## config.mk

```make
export PLATFORM = ihp-sg13g2
export DESIGN_NAME = fp16_mult_issue
export DESIGN_NICKNAME = d
export VERILOG_FILES = /design/src/rtl/fp16_pkg.sv /design/src/rtl/fp16_sync_fifo.sv /design/src/rtl/fp16_mult_issue.sv
export SDC_FILE = /design/constraint.sdc
export NUM_CORES = 1
export LEC_CHECK = 0
export BUFFER_PORTS_ARGS = -buffer_cell sg13g2_buf_2
export CAP_MARGIN = 20
export CORE_MARGIN = 20
export CORE_UTILIZATION = 50
export DETAILED_ROUTE_END_ITERATION = 10
export PLACE_DENSITY = 0.81
export RECOVER_POWER = 25
export SLEW_MARGIN = 10
export SYNTH_ARGS = -nofsm -noshare
export SYNTH_HDL_FRONTEND = slang
export SYNTH_SLANG_ARGS = --single-unit
```

## constraint.sdc

```tcl
create_clock -name clk -period 3.2 [get_ports clk]
set_clock_uncertainty 0.05 [all_clocks]
set_input_delay 0.64 -clock clk [delete_from_list [all_inputs] [get_ports clk]]
set_output_delay 0.64 -clock clk [all_outputs]
set_load 0.005 [all_outputs]
```

## src/rtl/fp16_pkg.sv

```systemverilog
// Shared FP16 constants, field slices and special-operand classification for the multiplier pipeline.
package fp16_pkg;

  localparam logic [4:0]  EXP_MAX   = 5'h1F;
  localparam logic [15:0] FP16_QNAN = 16'h7E00;
  localparam logic [14:0] FP16_INF  = 15'h7C00;

  localparam int SIGN_BIT = 15;
  localparam int EXP_HI   = 14;
  localparam int EXP_LO   = 10;
  localparam int MAN_HI   = 9;
  localparam int MAN_LO   = 0;

  typedef struct packed {
    logic        special;
    logic [15:0] val;
  } fp16_class_t;

  // Subnormals are flushed to zero, so exp==0 counts as zero regardless of mantissa.
  function automatic fp16_class_t fp16_classify(input logic [15:0] a, input logic [15:0] b);
    fp16_class_t res;
    logic a_nan, b_nan, a_inf, b_inf, a_zero, b_zero, s;
    a_nan  = (a[EXP_HI:EXP_LO] == EXP_MAX) && (a[MAN_HI:MAN_LO] != '0);
    b_nan  = (b[EXP_HI:EXP_LO] == EXP_MAX) && (b[MAN_HI:MAN_LO] != '0);
    a_inf  = (a[EXP_HI:EXP_LO] == EXP_MAX) && (a[MAN_HI:MAN_LO] == '0);
    b_inf  = (b[EXP_HI:EXP_LO] == EXP_MAX) && (b[MAN_HI:MAN_LO] == '0);
    a_zero = (a[EXP_HI:EXP_LO] == '0);
    b_zero = (b[EXP_HI:EXP_LO] == '0);
    s      = a[SIGN_BIT] ^ b[SIGN_BIT];
    res.special = 1'b1;
    if (a_nan || b_nan) begin
      res.val = FP16_QNAN;
    end else if ((a_inf && b_zero) || (b_inf && a_zero)) begin
      res.val = FP16_QNAN;
    end else if (a_inf || b_inf) begin
      res.val = {s, FP16_INF};
    end else if (a_zero || b_zero) begin
      res.val = {s, 15'h0000};
    end else begin
      res.special = 1'b0;
      res.val     = 16'h0000;
    end
    return res;
  endfunction

endpackage

```

## src/rtl/fp16_sync_fifo.sv

```systemverilog
// First-word-fall-through synchronous FIFO with registered storage, occupancy count and sync flush.
module fp16_sync_fifo #(
  parameter int W     = 8,
  parameter int DEPTH = 4
) (
  input  logic                     clk,
  input  logic                     rst,
  input  logic                     flush_i,
  input  logic                     wr_valid_i,
  output logic                     wr_ready_o,
  input  logic [W-1:0]             wr_data_i,
  output logic                     rd_valid_o,
  input  logic                     rd_ready_i,
  output logic [W-1:0]             rd_data_o,
  output logic [$clog2(DEPTH):0]   count_o
);

  localparam int PW = $clog2(DEPTH);
  localparam int CW = PW + 1;

  logic [W-1:0]  mem_q [DEPTH];
  logic [PW-1:0] wr_ptr_q, wr_ptr_d;
  logic [PW-1:0] rd_ptr_q, rd_ptr_d;
  logic [CW-1:0] count_q, count_d;
  logic          push, pop;

  // Valid/ready: a beat transfers on a posedge where valid and ready are both high;
  // ready depends only on registered occupancy, never on the opposite side's ready.
  assign wr_ready_o = (count_q != CW'(DEPTH));
  assign rd_valid_o = (count_q != '0);
  assign rd_data_o  = mem_q[rd_ptr_q];
  assign count_o    = count_q;

  assign push = wr_valid_i & wr_ready_o;
  assign pop  = rd_valid_o & rd_ready_i;

  always_comb begin
    wr_ptr_d = wr_ptr_q;
    rd_ptr_d = rd_ptr_q;
    count_d  = count_q;
    if (flush_i) begin
      wr_ptr_d = '0;
      rd_ptr_d = '0;
      count_d  = '0;
    end else begin
      if (push) wr_ptr_d = wr_ptr_q + PW'(1);
      if (pop)  rd_ptr_d = rd_ptr_q + PW'(1);
      if (push && !pop)      count_d = count_q + CW'(1);
      else if (pop && !push) count_d = count_q - CW'(1);
    end
  end

  always_ff @(posedge clk or negedge rst) begin
    if (!rst) begin
      wr_ptr_q <= '0;
      rd_ptr_q <= '0;
      count_q  <= '0;
    end else begin
      wr_ptr_q <= wr_ptr_d;
      rd_ptr_q <= rd_ptr_d;
      count_q  <= count_d;
    end
  end

  // Storage is not reset; stale slots are never visible because the read side is gated by count.
  always_ff @(posedge clk) begin
    if (push && !flush_i) mem_q[wr_ptr_q] <= wr_data_i;
  end

endmodule

```

## src/rtl/fp16_mult_issue.sv

```systemverilog
// FP16 multiplier operand issue queue: buffers {a, b, tag}, classifies specials at enqueue, presents FWFT head.
module fp16_mult_issue
  import fp16_pkg::*;
#(
  parameter int DEPTH = 4,
  parameter int TAG_W = 4
) (
  input  logic                   clk,
  input  logic                   rst,
  input  logic                   flush,
  input  logic                   in_valid,
  output logic                   in_ready,
  input  logic [15:0]            in_a,
  input  logic [15:0]            in_b,
  input  logic [TAG_W-1:0]       in_tag,
  output logic                   out_valid,
  input  logic                   out_ready,
  output logic [15:0]            out_a,
  output logic [15:0]            out_b,
  output logic [TAG_W-1:0]       out_tag,
  output logic                   out_special,
  output logic [15:0]            out_special_val,
  output logic [$clog2(DEPTH):0] count
);

  typedef struct packed {
    logic [15:0]      a;
    logic [15:0]      b;
    logic [TAG_W-1:0] tag;
    fp16_class_t      cls;
  } entry_t;

  localparam int EW = $bits(entry_t);

  entry_t wr_entry, head;
  logic   head_valid;

  always_comb begin
    wr_entry     = '0;
    wr_entry.a   = in_a;
    wr_entry.b   = in_b;
    wr_entry.tag = in_tag;
    wr_entry.cls = fp16_classify(in_a, in_b);
  end

  fp16_sync_fifo #(
    .W     (EW),
    .DEPTH (DEPTH)
  ) u_fifo (
    .clk        (clk),
    .rst        (rst),
    .flush_i    (flush),
    .wr_valid_i (in_valid),
    .wr_ready_o (in_ready),
    .wr_data_i  (wr_entry),
    .rd_valid_o (head_valid),
    .rd_ready_i (out_ready),
    .rd_data_o  (head),
    .count_o    (count)
  );

  // Head fields are forced to zero whenever no entry is presented.
  assign out_valid       = head_valid;
  assign out_a           = head_valid ? head.a   : 16'h0000;
  assign out_b           = head_valid ? head.b   : 16'h0000;
  assign out_tag         = head_valid ? head.tag : '0;
  assign out_special     = head_valid & head.cls.special;
  assign out_special_val = out_special ? head.cls.val : 16'h0000;

endmodule
```

==> results_dict.tcl, run 1 <==
set metrics [dict create \
    core_um2 28260 \
    power_mw 6.976 \
    status "finished with violations" \
    ant_nets 0 \
    fin_util_pct 62.32 \
    synth_top_area_share_pct 56.49 \
    cts_made_buffers 49 \
    nNetsFinal 888 \
    clk_latency_ps 370 \
    viasPerCell 5.771 \
    synthFlopType "dfrbpq_1" \
    worstMarginPinSlew_ps 491.1 \
    cp_slowest_cell "buf_1" \
    portBuffers 89 \
    vias 4917 \
    grt_pass1_wl_mm 39.61 \
    fmax_mhz 398.3 \
    grt_util_all_layers_pct 7.830 \
    synthTopCellsByArea "dfrbpq_1, mux2_1, mux4_1" \
    violations "max-fanout violations" \
    setup_tns_ps 0 \
    path_cells "buf_1 -> buf_1 -> mux4_1 -> and2_1 -> buf_2" \
    p_per_area_nw_per_um2 396.1 \
    drt-total-wl_mm 25.45 \
    period_share_pct 78.46 \
    firstDrtPassIters 4 \
    first_global_vias 5415 \
    diodes 0 \
    layout-drive-gt1-share_pct 15.85 \
    area_delta_synth_final_pct 21.61 \
    worst-setup-path-type "reg2out" \
    hold_class "reg2reg" \
    muxShareOfSynthArea_pct 29.82 \
    grt_max_degree 17 \
    nWellTaps 0 \
    finalMaxSlewViolations 0 \
    irDropWorstVdd_mv 7.184 \
    wire_per_inst_um 29.87 \
    dp_hpwl_mm 19.24 \
    relSlewSlack_pct 80.41 \
    die_area_um2 44180 \
    cpPeakStageDelay_ps 360 \
    grt-ovfl-total 0 \
    syn_area_per_cell_um2 26.43 \
    clk_pin_slew_worst_paths_ps 30 \
    cts_setup_buffers 0 \
    crit_top_cell "buf_1" \
    syn_area_um2 14480 \
    ys_seq_area_share_pct 56.49 \
    cp-start-kind "flop" \
    cts_tree "done" \
    finalSetupViolations 0 \
    boundaryPins 99 \
    dpl_cell_area_um2 16100 \
    endpoint_kind "primary output" \
    start_util_pct 51.25 \
    ys_seq_elements 167 \
    path_max_fanout 7 \
    postCtsHoldBufs 0 \
    finalHoldViolations 0 \
    crit_required_ps 2510 \
    finalCriticalPeriod_ps 2511 \
    yosysTopAreaCell "dfrbpq_1" \
    synth_cell_types 33 \
    grt_setup_unrepaired "no" \
    synth_comb_area_leader "multiplexers" \
    floorplan.rows 44 \
    synthXorXnorAreaFrac_pct 0.7016 \
    synth_compound_area_share_pct 1.353 \
    ff_latch_area_um2 8181 \
    die_y_um 210.2 \
    place.gp.congestion 0.5142 \
    htree_levels 5 \
    cts_max_path_buffers 3 \
    multi_input_area_um2 5490 \
    clockRootBuffer "buf_8" \
    p_leak_nw 803.0 \
    crit_arrival_ps 1820 \
    cap_violations 0 \
    cts_resized 0 \
    fill_cells 1282 \
    drt_iter0_drc 203 \
    route.detailed.drc 0 \
    cts.sinks 167 \
    synth-simple-area-share_pct 6.126 \
    die_w_um 210.2 \
    fanout_violations 1 \
    synth_warnings 1 \
    antenna_found_initial 0 \
    syn_inst 548 \
    postLayoutCellArea_um2 17610 \
]
power by group:
group / total, mW / internal [mW] / switching, mW
registers: 3.81 / 3.60 / 0.216
logic: 0.986 / 0.636 / 0.350
clock network: 2.18 / 1.49 / 0.689
through the flow:
stage / cells / hold WS [ps] / setup WS [ps]
2_1_floorplan: 715 / 212.0 / 1509
3_5_place_dp: 796 / 231.2 / 998.4
5_1_grt: 852 / 258.1 / 612.3
3_3_place_gp: 796 / 223.0 / 1024
6_report: 852 / 235.6 / 689.3
4_1_cts: 852 / 238.2 / 670.0
final timing paths:
kind                                                start                              to  slack [ps]  depth (start not counted)
max                        u_fifo.rd_ptr_q[0]$_DFFE_PN0P_                        out_a[2]         690                          5
min in group asynchronous                             rst   u_fifo.count_o[1]$_DFFE_PN0P_         560                          1
max reg2reg                 u_fifo.count_o[1]$_DFFE_PN0P_   u_fifo.mem_q[3][52]$_DFFE_PP_        1140                          8
min                         u_fifo.mem_q[1][15]$_DFFE_PP_   u_fifo.mem_q[1][15]$_DFFE_PP_         240                          2
min reg2reg                 u_fifo.mem_q[1][15]$_DFFE_PP_   u_fifo.mem_q[1][15]$_DFFE_PP_         240                          2
max in group asynchronous                             rst  u_fifo.wr_ptr_q[1]$_DFFE_PN0P_        2510                          1
registers in the layout (all words and copies together), names as in the netlist:
name	flops
u_fifo.wr_ptr_q	2
u_fifo.rd_ptr_q	2
u_fifo.mem_q	160
u_fifo.count_o	3
per-layer routing:
layer,routed length [µm],GRT usage (%),vias up
Metal1,-,-,2577
Metal2,14130,19.87,2279
Metal3,11060,12.30,59
Metal4,257,0,2
Metal5,3,0,-
cell usage in the layout, fill, tap and decap left out, drive strengths merged:
master,count
buf,183
dfrbpq,167
tiehi,160
mux2,154
mux4,40
and2,38
o21ai,15
nand2,14
nor2,14
inv,13
tielo,9
nor4,7
nand3,6
xnor2,5
nor3,5
nor2b,4
or3,3
or2,3
nand2b,3
nand4,2
xor2,2
a21o,2
a21oi,1
a22oi,1
a221oi,1
synth_stat cells, drive strengths merged (2+ instances only):
cell type	count
nor2b	4
nor4	7
nor3	5
xnor2	5
o21ai	15
a21o	2
xor2	2
buf	53
mux4	40
mux2	154
and2	38
nand2	14
nand4	2
nand3	6
dfrbpq	167
or2	3
inv	6
nor2	14
nand2b	3
or3	3
cell type report:
| cell class | instances | area share [%] |
|---|---|---|
| flip-flops and latches | 167 | 46.45 |
| repair buffers | 134 | 6.397 |
| clock buffers | 49 | 8.540 |
| inverters | 6 | 0.2575 |
| tie cells | 169 | 6.964 |
| clock inverters | 7 | 0.2163 |
| multi-input cells | 320 | 31.17 |
worst max-delay path, delay by kind of cell, from the launching register on:
family        cells  cell delay [ps]
buf+inv           3              780
mux               1              320
flops             1              260
simple gates      1               90
logic make-up (layout without fill, tap and decap cells):
group	count (synthesis)	after routing
other	2	169
multiplexers	194	194
flip-flops	167	167
buffers and inverters	59	196
XOR/XNOR	7	7
AND/OR/NAND/NOR	99	99
AO/OA/AOI/OAI	20	20
No activity file was read; power rests on OpenSTA's default activity.
==> run 2: changes to the inputs <==
Settings changed: ABC_AREA set to 1, PLACE_DENSITY 0.81 to 0.83.
Clock period 3.2 ns to 2.1 ns, I/O delays scaled along.
==> run 2 against run 1 <==
Total power is 83% higher. Routed wire length is 18% higher. Count of clock-buffer cells in the layout unchanged. Hold slack got worse by 95 ps. Area after synthesis up 6.0%. The run still ends with max-fanout violations unresolved. First-iteration DRC count up 58%. Cell area grew 5.7%. Global-route usage increased by 0.78 points. Highest routed layer unchanged. Non-clock buffer count up 61. Sequential share of layout area decreased by 2.5 points. Worst setup slack got worse by 560 ps.
==> results_dict.tcl, run 2 <==
set metrics [dict create \
    status "finished with violations" \
    first_global_vias 7150 \
    boundaryPins 99 \
    synth_cell_types 25 \
    muxShareOfSynthArea_pct 0.2363 \
    grt_setup_unrepaired "no" \
    cts_max_path_buffers 3 \
    fmax_mhz 508.1 \
    synth_common_cells "a21oi_1, dfrbpq_1, nor2_1" \
    synthFlopType "dfrbpq_1" \
    cp-start-kind "flop" \
    ys_seq_area_share_pct 53.28 \
    grt_max_degree 17 \
    firstDrtPassIters 4 \
    p_sw_mw 3.038 \
    path_max_fanout 8 \
    grt_pass1_wl_mm 46.54 \
    synth_most_common_cell "a21oi_1" \
    synth_top_area_share_pct 53.28 \
    portBuffers 89 \
    wl_metal3_mm 12.28 \
    worst-setup-path-type "reg2out" \
    synthTopCellsByArea "dfrbpq_1, a21oi_1, nor2_1" \
    ys_seq_elements 167 \
    drt_iter0_drc 321 \
    htree_levels 5 \
    core_um2 29720 \
    die_w_um 215.2 \
    metal4_length_um 650 \
    final_cell_mix "a21oi_1, dfrbpq_1, tiehi" \
    endpoint_kind "primary output" \
    period_share_pct 93.72 \
    grt_util_all_layers_pct 8.607 \
    vias 7117 \
    pwr-share-clk_pct 26.0 \
    synth_compound_area_share_pct 17.81 \
    final_common_cell "a21oi_1" \
    dpl_cell_area_um2 17080 \
    grt-ovfl-total 0 \
    cts_tree "done" \
    wl_metal2_mm 17.00 \
    layout-drive-gt1-share_pct 13.13 \
    ant_nets 0 \
    dp_hpwl_mm 23.02 \
    area_delta_synth_final_pct 21.21 \
    floorplan.rows 45 \
    die_area_um2 46330 \
    cap_violations 0 \
    hold_class "in2reg" \
    relSlewSlack_pct 85.68 \
    nNetsFinal 1354 \
    drt-total-wl_mm 29.93 \
    syn_area_um2 15360 \
    synth-simple-area-share_pct 18.10 \
    instances_no_fill 1318 \
    place.gp.congestion 0.5019 \
    hold_ws_ps 140.9 \
    internal-power_mw 9.723 \
    synth_comb_area_leader "simple AND/OR/NAND/NOR gates" \
    postLayoutCellArea_um2 18610 \
    synthXorXnorAreaFrac_pct 0.09453 \
    largest_reg_flops 160 \
    clockRootBuffer "buf_8" \
    route.detailed.drc 0 \
    crit_required_ps 1630 \
    fanout_violations 1 \
    clk_latency_ps 370 \
    crit_arrival_ps 1500 \
    nWellTaps 0 \
    diodes 0 \
    finalCriticalPeriod_ps 1968 \
    yosysTopAreaCell "dfrbpq_1" \
    p_seq_share_pct 51.9 \
    syn_inst 979 \
    violations "max-fanout violations" \
    setup_tns_ps 0 \
    cts_setup_buffers 0 \
    p_per_area_nw_per_um2 685.7 \
    p_leak_nw 802.6 \
    die_y_um 215.2 \
    finalHoldViolations 0 \
    dpl.cell_count 1262 \
    finalSetupViolations 0 \
    cts.sinks 167 \
    irDropWorstVdd_mv 9.772 \
    cts_made_buffers 49 \
    top_register "u_fifo.mem_q" \
    clk_pin_slew_worst_paths_ps 30 \
    switching_share_pct 23.80 \
    wire_per_inst_um 22.71 \
    antenna_found_initial 0 \
    syn_area_per_cell_um2 15.68 \
    fill_cells 1551 \
    synth_warnings 1 \
    worstMarginPinSlew_ps 359.2 \
    start_util_pct 51.67 \
    finalMaxSlewViolations 0 \
    viasPerCell 5.400 \
    p_comb_share_pct 22.1 \
]
## run 2: changes by cell type in the layout (fill, tap and decap cells not counted), sizes merged, moves of 38 or more
cell    delta
a21oi    +201
and2      -38
buf       +61
inv       +86
mux2     -152
mux4      -40
nand2     +52
nand2b    +76
nand3     +47
nor2     +122
o21ai     +76
## run 2: final timing paths
kind / cells after the start / slack, ps / end / from
max: 8 / 130 / out_a[13] / u_fifo.rd_ptr_q[0]$_DFFE_PN0P_
min reg2reg: 2 / 240 / u_fifo.mem_q[1][15]$_DFFE_PP_ / u_fifo.mem_q[1][15]$_DFFE_PP_
min: 2 / 140 / u_fifo.rd_ptr_q[0]$_DFFE_PN0P_ / flush
max reg2reg: 10 / 290 / u_fifo.mem_q[2][48]$_DFFE_PP_ / u_fifo.count_o[0]$_DFFE_PN0P_
max in group asynchronous: 1 / 1630 / u_fifo.wr_ptr_q[1]$_DFFE_PN0P_ / rst
min in group asynchronous: 1 / 340 / u_fifo.rd_ptr_q[0]$_DFFE_PN0P_ / rst
## run 2: timing repair
action / 4_1_cts / 5_1_grt
setup endpoints to repair: 0 / 25
hold buffers: 0 / 0
resized for setup: 0 / 15
endpoints found under the hold margin: 0 / 0
## run 2: cells by family (layout without fill, tap and decap cells)
kind of cell,count (synthesis),count (layout)
mux,2,2
simple gates,343,343
compound gates,293,293
flops,167,167
xor+xnor,1,1
other cells,2,169
buf+inv,171,343
## run 2: cell type report
cell class	count	area, µm²	share of cell area [%]
sequential	167	8181	43.96
multi-input combinational	639	5548	29.81
timing repair buffer	195	1608	8.637
clock buffer	49	1504	8.082
tie	169	1227	6.590
inverter	92	506.2	2.720
clock inverter	7	38.10	0.2047
## run 2: power groups by stage
stage | Sequential [mW] | Clock, mW | Combinational, mW
2_1_floorplan | 6.49 | 0 | 1.84
3_3_place_gp | 6.60 | 0 | 2.70
3_5_place_dp | 6.64 | 0 | 2.81
4_1_cts | 6.62 | 3.34 | 2.85
5_1_grt | 6.71 | 3.50 | 3.20
6_report | 6.62 | 3.32 | 2.82
## run 2: metrics by stage
step | utilization, % | power, mW | setup WS, ps
after floorplan | - | 8.327 | 677.6
after global placement | 57.47 | 9.294 | 471.1
after detailed placement | 57.47 | 9.454 | 415.7
after CTS | 62.66 | 12.81 | 47.09
after global routing | 62.63 | 13.40 | 12.99
final | 62.63 | 12.76 | 131.9
## run 2: critical path, cell delays in order, from the launching register on
cell and delay (ps):
dfrbpq_1 180, inv_1 110, buf_2 140, buf_1 160
buf_1 190, a21oi_1 100, o21ai_1 50, a21oi_1 90
buf_2 90
## run 2: routing by layer
metal / share of wire (%) / vias up / global-route usage, %
Metal5: 0.020 / - / 0
Metal4: 2.2 / 2 / 0
Metal2: 57 / 3181 / 22.61
Metal1: - / 3817 / -
Metal3: 41 / 117 / 12.88
==> run 3: changes to the inputs <==
Settings changed: GPL_TIMING_DRIVEN set to 0.
==> run 3 against run 2 <==
The run still ends with max-fanout violations unresolved. Via count is 8.7% higher. First-iteration DRC count is 70% higher. Count of clock-buffer cells in the layout stayed put. Sequential cell count stayed put. Worst setup slack worse by 41 ps. Cell count is 2.5% higher. Largest power group unchanged.
==> results_dict.tcl, run 3 (synthesis results as in run 2) <==
set metrics [dict create \
    status "finished with violations" \
    violations "max-fanout violations" \
    fin_ws_ps 90.84 \
    postLayoutCellArea_um2 19490 \
    boundaryPins 99 \
    worstMarginPinSlew_ps 339.7 \
    p_leak_nw 780.8 \
    cap_violations 0 \
    wl_metal3_mm 15.66 \
    nWellTaps 0 \
    cts_made_buffers 49 \
    cts_max_path_buffers 3 \
    portBuffers 89 \
    floorplan.rows 45 \
    final_cell_mix "a21oi_1, dfrbpq_1, tiehi" \
    fanout_violations 1 \
    p_per_area_nw_per_um2 673.7 \
    viasPerCell 5.727 \
    firstDrtPassIters 5 \
    cp-start-kind "flop" \
    die_w_um 215.2 \
    instances_no_fill 1351 \
    irDropWorstVdd_mv 19.35 \
    final_common_cell "a21oi_1" \
    fill_cells 1476 \
    clk_pin_slew_worst_paths_ps 30 \
    finalSetupViolations 0 \
    top_register "u_fifo.mem_q" \
    layout-drive-gt1-share_pct 16.06 \
    crit_arrival_ps 1540 \
    start_util_pct 51.67 \
    grt-ovfl-total 0 \
    cts_tree "done" \
    htree_levels 5 \
    route.detailed.drc 0 \
    finalMaxSlewViolations 0 \
    cts.sinks 167 \
    pwr-share-clk_pct 25.4 \
    p_seq_share_pct 50.3 \
    fmax_mhz 497.7 \
    grt_util_all_layers_pct 10.74 \
    dpl_cell_area_um2 17820 \
    grt_pass1_wl_mm 55.50 \
    die_area_um2 46330 \
    drt_iter0_drc 545 \
    path_max_fanout 8 \
    hold_class "in2reg" \
    clockRootBuffer "buf_8" \
    switching_share_pct 24.57 \
    diodes 0 \
    die_y_um 215.2 \
    dpl.cell_count 1296 \
    place.gp.congestion 0.4993 \
    antenna_found_initial 0 \
    clk_latency_ps 370 \
    nNetsFinal 1387 \
    dp_hpwl_mm 28.69 \
    finalCriticalPeriod_ps 2009 \
    setup_tns_ps 0 \
    place_ws_ps -258.0 \
    largest_reg_flops 160 \
    ant_nets 0 \
    period_share_pct 95.67 \
    grt_max_degree 17 \
    worst-setup-path-type "reg2out" \
    p_sw_mw 3.226 \
    wl_metal2_mm 19.29 \
    drt-total-wl_mm 37.31 \
    finalHoldViolations 0 \
    endpoint_kind "primary output" \
    core_um2 29720 \
    internal-power_mw 9.905 \
    grt_setup_unrepaired "no" \
    hold_ws_ps 132.1 \
    crit_required_ps 1630 \
    metal4_length_mm 2.241 \
    p_comb_share_pct 24.3 \
    area_delta_synth_final_pct 26.95 \
    vias 7737 \
    relSlewSlack_pct 86.45 \
    wire_per_inst_um 27.62 \
    first_global_vias 7739 \
]
## run 3: cell types whose count changed in the layout (fill, tap and decap cells not counted), moves of 2 or more
cell | previous run | this run
nand2_1 | 66 | 63
buf_8 | 33 | 54
buf_1 | 92 | 90
inv_1 | 96 | 94
a21oi_2 | 15 | 18
buf_4 | 1 | 9
a21oi_1 | 187 | 184
nand2_2 | 0 | 3
inv_4 | 0 | 2
buf_16 | 16 | 21
## run 3: routing by layer
layer | vias to the layer above | global-route usage [%] | part of all wire, %
Metal5 | - | 0 | 0.34
Metal4 | 11 | 0.6447 | 6.0
Metal3 | 332 | 16.62 | 42
Metal2 | 3504 | 26.88 | 52
Metal1 | 3890 | - | -
## run 3: power by group through the flow
stage	sequential (mW)	clock, mW	combinational (mW)
3_5_place_dp	6.61	0	3.05
2_1_floorplan	6.49	0	1.84
5_1_grt	6.69	3.49	3.52
4_1_cts	6.59	3.34	3.16
6_report	6.60	3.34	3.19
3_3_place_gp	6.56	0	2.83
## run 3: metrics by stage
stage          util [%]  total power [mW]
6_report          65.59             13.13
5_1_grt           65.59             13.70
4_1_cts           65.59             13.09
3_5_place_dp      59.95             9.658
3_3_place_gp      58.46             9.384
2_1_floorplan         -             8.327
## run 3: cell type report
type,instances,area [µm²],share of cell area (%)
buffer,77,1054,5.408
inverter,92,517.1,2.653
sequential,167,8183,41.98
timing repair buffer,151,1392,7.139
tie,169,1227,6.292
clock inverter,7,38.10,0.1955
multi-input combinational,639,5579,28.62
clock buffer,49,1504,7.716
## run 3: path summary, 6_finish.rpt
| check | depth (start not counted) | slack (ps) | startpoint | to |
|---|---|---|---|---|
| worst max-delay path | 8 | 90 | u_fifo.rd_ptr_q[1]$_DFFE_PN0P_ | out_tag[0] |
| min in group asynchronous | 1 | 330 | rst | u_fifo.rd_ptr_q[0]$_DFFE_PN0P_ |
| worst min register to register | 2 | 250 | u_fifo.mem_q[2][21]$_DFFE_PP_ | u_fifo.mem_q[2][21]$_DFFE_PP_ |
| max in group asynchronous | 1 | 1650 | rst | u_fifo.count_o[0]$_DFFE_PN0P_ |
| worst max register to register | 12 | 170 | u_fifo.count_o[0]$_DFFE_PN0P_ | u_fifo.mem_q[2][49]$_DFFE_PP_ |
| worst min-delay path | 2 | 130 | flush | u_fifo.rd_ptr_q[0]$_DFFE_PN0P_ |
## run 3: what timing repair did
item                       4_1_cts  5_1_grt
resized for setup               37       12
pin swaps                        0        2
hold buffers                     0        0
setup buffers                    1        0
setup endpoints to repair       43       43
## run 3: worst max-delay path, stage by stage, from the launching register on
cell and delay [ps]:
dfrbpq_1 250, inv_4 70, buf_2 110, buf_4 140, buf_2 110, buf_4 130
nand3_1 90, a21oi_1 140, buf_2 120
